$ cat src/rtl/count_pkg.sv
// +----------------------------------------------------------------------------+
// | count_pkg : shared direction/mode enums and widths for count_mod_updown    |
// | Rev 1.0                                                                    |
// +----------------------------------------------------------------------------+
`default_nettype none

package count_pkg;

    typedef enum logic {CNT_DOWN = 1'b0, CNT_UP = 1'b1} cnt_dir_e;
    typedef enum logic {CNT_WRAP = 1'b0, CNT_SAT = 1'b1} cnt_mode_e;

    localparam int WRAPCNT_W = 8;

endpackage

`default_nettype wire

$ cat src/rtl/count_next_calc.sv
// +----------------------------------------------------------------------------+
// | count_next_calc : combinational next count and boundary-hit for one step   |
// | Rev 1.0                                                                    |
// +----------------------------------------------------------------------------+
`default_nettype none

module count_next_calc
    import count_pkg::*;
#(
    parameter int              WIDTH   = 8,
    parameter logic [WIDTH-1:0] MOD_MAX = {WIDTH{1'b1}}
) (
    input  logic [WIDTH-1:0] cur,
    input  cnt_dir_e         dir,
    input  cnt_mode_e        mode,
    output logic [WIDTH-1:0] nxt,
    output logic             hit
);

    localparam logic [WIDTH:0] C_ONE     = {{WIDTH{1'b0}}, 1'b1};
    localparam logic [WIDTH:0] C_MAX_EXT = {1'b0, MOD_MAX};

    logic [WIDTH:0] inc_ext;
    logic [WIDTH:0] dec_ext;

    // One extra bit: an increment past MOD_MAX or a borrow below zero shows up
    // there instead of aliasing back into the visible count.
    always_comb begin
        inc_ext = {1'b0, cur} + C_ONE;
        dec_ext = {1'b0, cur} - C_ONE;
        hit     = 1'b0;
        nxt     = cur;
        if (dir == CNT_UP) begin
            hit = (inc_ext > C_MAX_EXT);
            if (hit) begin
                nxt = (mode == CNT_SAT) ? MOD_MAX : '0;
            end else begin
                nxt = inc_ext[WIDTH-1:0];
            end
        end else begin
            hit = dec_ext[WIDTH];
            if (hit) begin
                nxt = (mode == CNT_SAT) ? '0 : MOD_MAX;
            end else begin
                nxt = dec_ext[WIDTH-1:0];
            end
        end
    end

endmodule

`default_nettype wire

$ cat src/rtl/count_mod_updown.sv
// +----------------------------------------------------------------------------+
// | count_mod_updown : modulo up/down counter, load, wrap/saturate, tc pulse   |
// | Optional macro COUNT_WRAPCNT_EN adds the saturating wrap_cnt output.       |
// | Rev 1.0                                                                    |
// +----------------------------------------------------------------------------+
`default_nettype none

module count_mod_updown
    import count_pkg::*;
#(
    parameter int               WIDTH   = 8,
    parameter logic [WIDTH-1:0] MOD_MAX = {WIDTH{1'b1}}
) (
    input  logic                 clk,
    input  logic                 rst,
    input  logic                 en,
    input  logic                 up_down,
    input  logic                 load,
    input  logic [WIDTH-1:0]     cin,
    input  logic                 sat_mode,
    output logic [WIDTH-1:0]     cout,
    output logic                 at_max,
    output logic                 at_zero,
    output logic                 tc
`ifdef COUNT_WRAPCNT_EN
    ,
    output logic [WRAPCNT_W-1:0] wrap_cnt
`endif
);

    logic [WIDTH-1:0] cout_d, cout_q;
    logic             tc_d, tc_q;
    logic [WIDTH-1:0] step_nxt;
    logic             step_hit;
    logic [WIDTH-1:0] load_val;
    cnt_dir_e         dir;
    cnt_mode_e        mode;

    assign dir  = cnt_dir_e'(up_down);
    assign mode = cnt_mode_e'(sat_mode);

    count_next_calc #(
        .WIDTH   (WIDTH),
        .MOD_MAX (MOD_MAX)
    ) u_next (
        .cur  (cout_q),
        .dir  (dir),
        .mode (mode),
        .nxt  (step_nxt),
        .hit  (step_hit)
    );

    assign load_val = (cin > MOD_MAX) ? MOD_MAX : cin;

    always_comb begin
        cout_d = cout_q;
        tc_d   = 1'b0;
        if (load) begin
            cout_d = load_val;
        end else if (en) begin
            cout_d = step_nxt;
            tc_d   = step_hit;
        end
    end

    always_ff @(posedge clk or negedge rst) begin
        if (!rst) begin
            cout_q <= '0;
            tc_q   <= 1'b0;
        end else begin
            cout_q <= cout_d;
            tc_q   <= tc_d;
        end
    end

    assign cout    = cout_q;
    assign tc      = tc_q;
    assign at_max  = (cout_q == MOD_MAX);
    assign at_zero = (cout_q == '0);

`ifdef COUNT_WRAPCNT_EN
    logic [WRAPCNT_W-1:0] wrap_cnt_d, wrap_cnt_q;

    always_comb begin
        wrap_cnt_d = wrap_cnt_q;
        if (load) begin
            wrap_cnt_d = '0;
        end else if (tc_d && (wrap_cnt_q != {WRAPCNT_W{1'b1}})) begin
            wrap_cnt_d = wrap_cnt_q + 1'b1;
        end
    end

    always_ff @(posedge clk or negedge rst) begin
        if (!rst) begin
            wrap_cnt_q <= '0;
        end else begin
            wrap_cnt_q <= wrap_cnt_d;
        end
    end

    assign wrap_cnt = wrap_cnt_q;
`endif

endmodule

`default_nettype wire

$ cat config.mk
export PLATFORM = asap7
export DESIGN_NAME = count_mod_updown
export DESIGN_NICKNAME = d
export VERILOG_FILES = /design/src/rtl/count_pkg.sv /design/src/rtl/count_next_calc.sv /design/src/rtl/count_mod_updown.sv
export SDC_FILE = /design/constraint.sdc
export NUM_CORES = 1
export LEC_CHECK = 0
export ABC_CLOCK_PERIOD_IN_PS = 851
export BUFFER_PORTS_ARGS = -buffer_cell BUFx2_ASAP7_75t_R
export CORE_MARGIN = 1.2
export CORE_UTILIZATION = 59
export CORNER = TC
export CTS_CLUSTER_SIZE = 28
export DETAILED_ROUTE_END_ITERATION = 8
export PLACE_DENSITY = 0.82
export SYNTH_ARGS = -nofsm -noshare
export SYNTH_HDL_FRONTEND = slang
export SYNTH_HIERARCHICAL = 1
export SYNTH_MINIMUM_KEEP_SIZE = 0
export SYNTH_SLANG_ARGS = --single-unit
$ cat constraint.sdc
# times in ps, capacitances in fF
create_clock -name clk -period 851 [get_ports clk]
set_input_delay 42.55 -clock clk [delete_from_list [all_inputs] [get_ports clk]]
set_output_delay 42.55 -clock clk [all_outputs]
set_load 1 [all_outputs]
==> flow_metrics.env, run 1 <==
export IMPL_outcome="finished, final reports clean"
export IMPL_intPower_mw=0.02638
export IMPL_cp_common_cell="OA21x2"
export IMPL_cp_slowest_cell="DFFASRHQNx1"
export IMPL_fillers=143
export IMPL_postSynthAreaPerCell_um2=0.1154
export IMPL_path_cells="INVx1 > OR4x1 > OR5x1 > OA211x2 > OA21x2 > AND2x2 > OR3x1 > OA21x2"
export IMPL_overflow=0
export IMPL_setup_worst_path_start="cout[1]"
export IMPL_areaGrowthSynthToFinish_pct=18.96
export IMPL_die_y_um=7.363
export IMPL_yosys_top_cells_area="DFFASRHQNx1 23%, OA21x2 8.4%, OR3x1 7.2%"
export IMPL_clk_latency_ps=39
export IMPL_swShare=0.3798
export IMPL_cap_violations=0
export IMPL_cts_root_buf="BUFx2"
export IMPL_m3_usage=0.1421
export IMPL_cts_resized=0
export IMPL_num_rows=17
export IMPL_track_usage=0.07317
export IMPL_switchingPower_mw=0.01616
export IMPL_grt_max_degree=18
export IMPL_hold_class="in -> async"
export IMPL_slew_viol_final=0
export IMPL_m2_usage=0.1601
export IMPL_floorplan_initialDensity=0.6445
export IMPL_max_freq_mhz=2687
export IMPL_required_ps=884
export IMPL_hpwlAfterDp_um=243.2
export IMPL_cellLeakagePower_nw=11.42
export IMPL_worst_path_max_fanout=11
export IMPL_synth_top_area_share=0.2347
export IMPL_cts_buffers=3
export IMPL_setup_viol=0
export IMPL_synth_seq_area_share=0.2347
export IMPL_worst_clock_skew_ps=2.717
export IMPL_yosysWarnings=33
export IMPL_port_buffers=24
export IMPL_comb_power_share=0.481
export IMPL_drtAntennaViolNets=0
export IMPL_cts_sink_count=9
export IMPL_startpoint_type="register"
export IMPL_synth_distinct_cells=30
export IMPL_timing_final_crit_share=0.4373
export IMPL_drt_iter0_markers=60
export IMPL_drc_errors=0
export IMPL_rsz0062_at_grt="false"
export IMPL_die_area_um2=54.21
export IMPL_post_drt_wl_per_cell_um=1.611
export IMPL_fin_crit_ps=372.1
export IMPL_num_io_pins=25
export IMPL_powerDensity_nw_per_um2=2461
export IMPL_fin_hold_ws_ps=13.59
export IMPL_clkPwrFrac=0.211
export IMPL_first_global_vias=1135
export IMPL_vias=1269
export IMPL_netlist_instances=126
export IMPL_synth_seq_cells=9
export IMPL_final_layout_size_suffix_gt1_frac=0.4103
export IMPL_r2r_start="cout[1]"
export IMPL_antennaDiodeCount=0
export IMPL_end_kind="register"
export IMPL_slew_headroom=0.7247
export IMPL_finalWirelength_um=306
export IMPL_place_gp_congestion=0.4969
export IMPL_crit_arrival_ps=405
export IMPL_first_pass_iters=3
export IMPL_grt_pass1_wl_um=493
export IMPL_vdd_drop_max_mv=0.8105
export IMPL_slowest_delay_ps=69
export IMPL_core_area_um2=22.56
export IMPL_cts_tree="done"
export IMPL_worstRegToRegCells=8
export IMPL_seq_power_share=0.308
export IMPL_vias_per_cell=6.679
export IMPL_fp_dieW_um=7.363
export IMPL_synth_area_um2=14.54
export IMPL_clkTransAtPathRegs_ps=18
export IMPL_p_total_mw=0.04255
export IMPL_use_m4=0.02896
export IMPL_grt_busiest_layer="M2"
export IMPL_cts_htree_levels=1
export IMPL_yosys_area_top_type="DFFASRHQNx1"
export IMPL_postCtsSetupBuffers=0
export IMPL_layout_nets=171
export IMPL_path_class="reg -> reg"
export IMPL_cts_max_path_buffers=2
export IMPL_tightest_slew_ps=88.10
export IMPL_tns_ps=0
export IMPL_hold_viol_final=0
Yosys cell counts (all sizes together):
cell        n
XNOR2       2
AO31        3
DFFASRHQN   9
AOI211      1
BUF         7
NAND2       4
OR2         3
AND5        2
INV        21
OR5         4
AO21        3
NAND3       1
AO32        1
AO22        3
OR4         3
AOI21       2
NOR3        1
OA22        2
TIEHI       1
XOR2        1
AND4        4
AND2        8
NOR2       10
OA211       2
OA21       12
AND3        4
OR3        12
cells by family (layout without fill, tap and decap cells):
family          count (synthesis)  in the layout  share of synthesized area
compound gates                 29             29                     0.2497
xor+xnor                        3              3                    0.03310
buf+inv                        28             50                     0.1133
flops                           9              9                     0.2347
other cells                     1              9                   0.003009
simple gates                   56             56                     0.3661
worst max-delay path, delay by kind of cell, from the launching register on:
family                 cells  cell delay (ps)
AND/OR/NAND/NOR            4              171
buffers and inverters      1               44
flip-flops                 1               69
AO/OA/AOI/OAI              3               80
final cells by class:
class                   count  area [um^2]  area share
flip-flops and latches      9        3.412      0.1973
inverters                  21       0.9477     0.05481
well taps                  34       0.9914     0.05734
clock buffers               4       0.2916     0.01686
repair buffers             25        1.823      0.1054
tie cells                   9       0.3937     0.02277
multi-input cells          88        9.433      0.5455
through the flow:
| stage | cell area [um^2] | util | instances | worst slack (ps) |
|---|---|---|---|---|
| after detailed placement | 16.93 | 0.7505 | 185 | 484.9 |
| after floorplan | 14.89 | - | 134 | 503.0 |
| after CTS | 17.29 | 0.7666 | 190 | 480.9 |
| final | 17.29 | 0.7666 | 190 | 478.9 |
| after global routing | 17.29 | 0.7666 | 190 | 468.8 |
| after global placement | 16.93 | 0.7505 | 185 | 489.8 |
metal layers:
layer	up-vias	wire [um]
M7	-	0
M6	0	0
M5	0	12
M4	14	35
M3	83	147
M2	681	111
M1	491	-
what timing repair did:
item,CTS,global route
hold endpoints to repair,9,0
endpoints found under the setup margin,0,0
hold buffers,1,0
final timing paths:
kind	to	slack, ps
max	cout[5]	479
min	cout[3]	14
max reg2reg	cout[5]	479
min reg2reg	cout[1]	111
max in group asynchronous	cout[6]	822
min in group clk	cout[3]	25
cell usage in the layout (no fill, tap or decap), drive strengths merged:
master and count:
BUF 29, INV 21, OR3 12, OA21 12
NOR2 10, DFFASRHQN 9, TIEHI 9, AND2 8
AND4 4, OR5 4, AND3 4, NAND2 4
OR4 3, OR2 3, AO31 3, AO21 3
AO22 3, AND5 2, XNOR2 2, OA22 2
OA211 2, AOI21 2, NOR3 1, AO32 1
NAND3 1, XOR2 1, AOI211 1
flip-flops by register name (all words and copies together) (netlist names):
| name | flops |
|---|---|
| tc | 1 |
| cout | 8 |
power by group through the flow:
stage               combinational [mW]  sequential, mW  clock [mW]
global route                    0.0216          0.0131     0.00955
floorplan                       0.0174          0.0130           0
detailed placement              0.0203          0.0133           0
finish                          0.0205          0.0131     0.00899
global placement                0.0201          0.0132           0
CTS                             0.0204          0.0131     0.00899
No activity file was read; power rests on OpenSTA's default activity.
==> run 2: changes to the inputs <==
ABC_CLOCK_PERIOD_IN_PS = 310   (was 851)
CORE_UTILIZATION = 49   (was 59)
PLACE_DENSITY = 0.73   (was 0.82)
clock period = 310 ps   (was 851 ps; I/O delays follow)
==> flow_metrics.env, run 2 (synthesis results as in run 1) <==
export IMPL_cellLeakagePower_nw=15.76
export IMPL_cts_htree_levels=1
export IMPL_cts_sink_count=9
export IMPL_first_pass_iters=2
export IMPL_cts_root_buf="BUFx2"
export IMPL_crit_arrival_ps=339
export IMPL_slew_headroom=0.7802
export IMPL_powerDensity_nw_per_um2=6493
export IMPL_clk_latency_ps=39
export IMPL_port_buffers=24
export IMPL_startpoint_type="register"
export IMPL_required_ps=344
export IMPL_end_kind="register"
export IMPL_cts_max_path_buffers=2
export IMPL_drt_iter0_markers=44
export IMPL_drtAntennaViolNets=0
export IMPL_antennaDiodeCount=0
export IMPL_fin_hold_ws_ps=1.629
export IMPL_tightest_slew_ps=70.34
export IMPL_fin_crit_ps=305.4
export IMPL_drc_errors=0
export IMPL_finalWirelength_um=345
export IMPL_cap_violations=0
export IMPL_p_total_mw=0.1348
export IMPL_place_ws_ps=1.986
export IMPL_first_global_vias=1310
export IMPL_die_area_um2=61.56
export IMPL_vias_per_cell=6.143
export IMPL_core_area_um2=27.70
export IMPL_setup_ws_ps=4.612
export IMPL_vdd_drop_max_mv=4.338
export IMPL_vias=1413
export IMPL_dp_cells=211
export IMPL_outcome="finished, final reports clean"
export IMPL_place_gp_congestion=0.4920
export IMPL_clkTransAtPathRegs_ps=19
export IMPL_post_drt_wl_per_cell_um=1.500
export IMPL_layout_nets=207
export IMPL_layoutNonFillerInstCount=230
export IMPL_num_rows=19
export IMPL_setup_viol=0
export IMPL_fillers=150
export IMPL_num_io_pins=25
export IMPL_max_freq_mhz=3275
export IMPL_grt_pass1_wl_um=566
export IMPL_r2r_start="cout[1]"
export IMPL_worst_clock_skew_ps=2.493
export IMPL_floorplan_initialDensity=0.5247
export IMPL_worst_path_max_fanout=4
export IMPL_track_usage=0.07110
export IMPL_hold_class="in -> async"
export IMPL_hold_viol_final=0
export IMPL_grt_max_degree=18
export IMPL_tns_ps=0
export IMPL_areaGrowthSynthToFinish_pct=42.83
export IMPL_seqCellArea_um2=3.412
export IMPL_final_cell_mix="37 x BUFx2, 28 x BUFx3, 13 x INVx1"
export IMPL_hpwlAfterDp_um=261.4
export IMPL_largest_reg_flops=8
export IMPL_cts_buffers=3
export IMPL_cts_tree="done"
export IMPL_timing_final_crit_share=0.9851
export IMPL_fp_dieW_um=7.846
export IMPL_setup_worst_path_start="cout[1]"
export IMPL_multi_input_area_um2=9.667
export IMPL_die_y_um=7.846
export IMPL_final_layout_size_suffix_gt1_frac=0.5625
export IMPL_mostFrequentLayoutCell="BUFx2"
export IMPL_overflow=0
export IMPL_slew_viol_final=0
export IMPL_path_class="reg -> reg"
-- run 2: final cells by class --
class                      count  share of cell area
multi-input combinational     88              0.4656
timing repair buffer          61              0.2338
sequential                     9              0.1643
tap                           38             0.05337
inverter                      21             0.04986
tie                            9             0.01896
clock buffer                   4             0.01404
-- run 2: path summary, 6_finish.rpt --
check | slack [ps] | endpoint | cells past startpoint
setup reg to reg | 5 | cout[5] | 8
hold reg to reg | 118 | tc | 4
min in group clk | 6 | cout[0] | 3
max in group asynchronous | 292 | cout[7] | 3
setup / recovery | 5 | cout[5] | 8
hold / removal | 2 | cout[2] | 3
-- run 2: report_power, final --
part | switching (mW) | internal, mW | leakage [nW]
clock | 0.0122 | 0.0130 | 0.273
sequential | 0.00276 | 0.0316 | 1.61
combinational | 0.0345 | 0.0407 | 13.9
total | 0.0495 | 0.0853 | 15.8
-- run 2: worst max-delay path, stage by stage, from the launching register on --
cell	delay [ps]
DFFASRHQNx1	68
INVx2	17
OR4x1	44
OR5x1	46
OA211x2	40
OA21x2	18
AND2x2	18
OR3x1	29
OA21x2	18
-- run 2: per-layer routing --
| layer | GRT usage | wire length [um] | up-vias |
|---|---|---|---|
| M5 | 0.02895 | 17 | 0 |
| M6 | 0 | 0 | 0 |
| M2 | 0.1509 | 120 | 745 |
| M4 | 0.02410 | 42 | 15 |
| M3 | 0.1431 | 165 | 90 |
| M1 | - | - | 563 |
| M7 | 0 | 0 | - |
-- run 2: what timing repair did --
| item | 4_1_cts | 5_1_grt |
|---|---|---|
| hold buffers | 9 | 0 |
| pin swaps | 0 | 1 |
| gates resized for setup | 1 | 5 |
| hold endpoints to repair | 16 | 0 |
| setup buffers | 0 | 6 |
| setup endpoints to repair | 2 | 6 |
-- run 2: metrics by stage --
step | util | cell area [um^2]
final | 0.7495 | 20.76
after global placement | 0.6858 | 19.00
after global routing | 0.7495 | 20.76
after CTS | 0.7205 | 19.96
after floorplan | - | 14.93
after detailed placement | 0.6858 | 19.00
==> run 3: changes to the inputs <==
ABC_CLOCK_PERIOD_IN_PS = default   (was 310)
CORE_UTILIZATION = 30   (was 49)
CTS_BUF_LIST = BUFx2_ASAP7_75t_R BUFx4_ASAP7_75t_R BUFx8_ASAP7_75t_R   (was default)
PLACE_DENSITY = 0.49   (was 0.73)
==> flow_metrics.env, run 3 (synthesis results as in run 1) <==
export IMPL_worst_path_max_fanout=5
export IMPL_setup_worst_path_start="cout[0]"
export IMPL_first_pass_iters=3
export IMPL_slew_headroom=0.7651
export IMPL_slowest_delay_ps=64
export IMPL_intPower_mw=0.08581
export IMPL_fp_dieW_um=9.360
export IMPL_grt_max_degree=18
export IMPL_timing_final_crit_share=0.9879
export IMPL_final_area_um2=21.01
export IMPL_cts_sink_count=9
export IMPL_fin_crit_ps=306.3
export IMPL_cp_slowest_cell="DFFASRHQNx1"
export IMPL_worstRegToRegCells=8
export IMPL_clkPwrFrac=0.191
export IMPL_comb_power_share=0.559
export IMPL_place_gp_congestion=0.5381
export IMPL_fin_hold_ws_ps=6.083
export IMPL_vias_per_cell=5.719
export IMPL_cts_max_path_buffers=2
export IMPL_m3_usage=0.1023
export IMPL_crit_arrival_ps=341
export IMPL_rsz0062_at_grt="true"
export IMPL_num_rows=25
export IMPL_drc_errors=0
export IMPL_cellLeakagePower_nw=15.32
export IMPL_end_kind="register"
export IMPL_tightest_slew_ps=75.17
export IMPL_cts_buffers=3
export IMPL_hold_class="in -> reg"
export IMPL_path_cells="INVx2 > OR4x1 > OR5x1 > OA211x2 > OA21x2 > AND2x2 > OR3x1 > OA21x2"
export IMPL_startpoint_type="register"
export IMPL_die_area_um2=87.61
export IMPL_use_m4=0.01166
export IMPL_slew_viol_final=0
export IMPL_drt_iter0_markers=27
export IMPL_worst_clock_skew_ps=2.595
export IMPL_finalWirelength_um=375
export IMPL_r2r_start="cout[0]"
export IMPL_place_area_um2=19.70
export IMPL_cts_root_buf="BUFx2"
export IMPL_cap_violations=0
export IMPL_grt_busiest_layer="M2"
export IMPL_vdd_drop_max_mv=0.8887
export IMPL_switchingPower_mw=0.05039
export IMPL_core_area_um2=46.66
export IMPL_cts_tree="done"
export IMPL_powerDensity_nw_per_um2=6484
export IMPL_vias=1384
export IMPL_num_io_pins=25
export IMPL_layout_nets=207
export IMPL_required_ps=345
export IMPL_swShare=0.3699
export IMPL_r2r_end="cout[5]"
export IMPL_antennaDiodeCount=0
export IMPL_m2_usage=0.1206
export IMPL_setup_viol=0
export IMPL_hpwlAfterDp_um=304.9
export IMPL_post_drt_wl_per_cell_um=1.550
export IMPL_overflow=0
export IMPL_mostFrequentLayoutCell="BUFx2"
export IMPL_path_class="reg -> reg"
export IMPL_final_cell_mix="38 x BUFx2, 27 x BUFx3, 15 x INVx1"
export IMPL_cp_common_cell="OA21x2"
export IMPL_track_usage=0.05294
export IMPL_cts_htree_levels=1
export IMPL_outcome="finished, final reports clean"
export IMPL_final_layout_size_suffix_gt1_frac=0.5469
export IMPL_drtAntennaViolNets=0
export IMPL_hold_viol_final=0
export IMPL_max_freq_mhz=3265
export IMPL_p_total_mw=0.1362
export IMPL_grt_pass1_wl_um=591
export IMPL_die_y_um=9.360
export IMPL_areaGrowthSynthToFinish_pct=44.54
export IMPL_seq_power_share=0.250
export IMPL_crit_end="cout[5]"
export IMPL_port_buffers=24
export IMPL_largest_reg_flops=8
export IMPL_clkTransAtPathRegs_ps=20
export IMPL_floorplan_initialDensity=0.3116
export IMPL_clk_latency_ps=40
export IMPL_r2r_slack_ps=4
export IMPL_first_global_vias=1266
==> run 3: cell count changes in the layout (fill, tap and decap cells not counted) <==
cell | previous run | this run
NOR2x1 | 9 | 10
BUFx3 | 28 | 27
BUFx2 | 37 | 38
INVx1 | 13 | 15
INVx2 | 8 | 6
NOR2x2 | 1 | 0
==> run 3: power groups by stage <==
stage                     clock (mW)  combinational [mW]  sequential (mW)
after floorplan                    0              0.0481           0.0359
after global placement             0              0.0728           0.0345
after detailed placement           0              0.0727           0.0344
after CTS                     0.0264              0.0749           0.0339
after global routing          0.0276              0.0801           0.0343
final                         0.0261              0.0761           0.0340
==> run 3: worst min path at each step <==
stage,start,end,cells past startpoint
floorplan,rst,cout[0],0
global placement,rst,cout[1],1
detailed placement,rst,cout[1],1
CTS,rst,cout[1],3
global route,cin[0],cout[0],3
finish,cin[0],cout[0],3
==> run 3: critical path, delay by kind of cell, from the launching register on <==
kind                   cells  cell delay (ps)
buffers and inverters      1               17
DFF                        1               64
AOI/OAI and AO/OA          3               77
and+or+nand+nor            4              141
==> run 3: final cells by class <==
type	instances	area, um^2
tap	50	1.458
inverter	21	1.006
timing repair buffer	61	4.841
fill	262	25.65
sequential	9	3.412
tie	9	0.3937
multi-input combinational	88	9.608
clock buffer	4	0.2916
==> run 3: metal layers <==
metal / wire, um / up-vias
M3: 172 / 52
M5: 16 / 0
M2: 162 / 752
M4: 23 / 17
M6: 0 / 0
M1: - / 563
M7: 0 / -
==> run 3: repair_timing <==
action,4_1_cts,5_1_grt
setup buffers,0,1
hold buffers,9,1
gates resized for setup,0,3
endpoints found under the setup margin,0,5
endpoints found under the hold margin,16,2
==> run 3: stage by stage <==
stage	setup slack [ps]	TNS [ps]	util	instances
after floorplan	-23.41	-71.24	-	134
after global placement	3.580	0	0.4222	227
after detailed placement	6.684	0	0.4222	227
after CTS	2.733	0	0.4425	240
after global routing	-6.122	-12.28	0.4503	242
final	3.747	0	0.4503	242
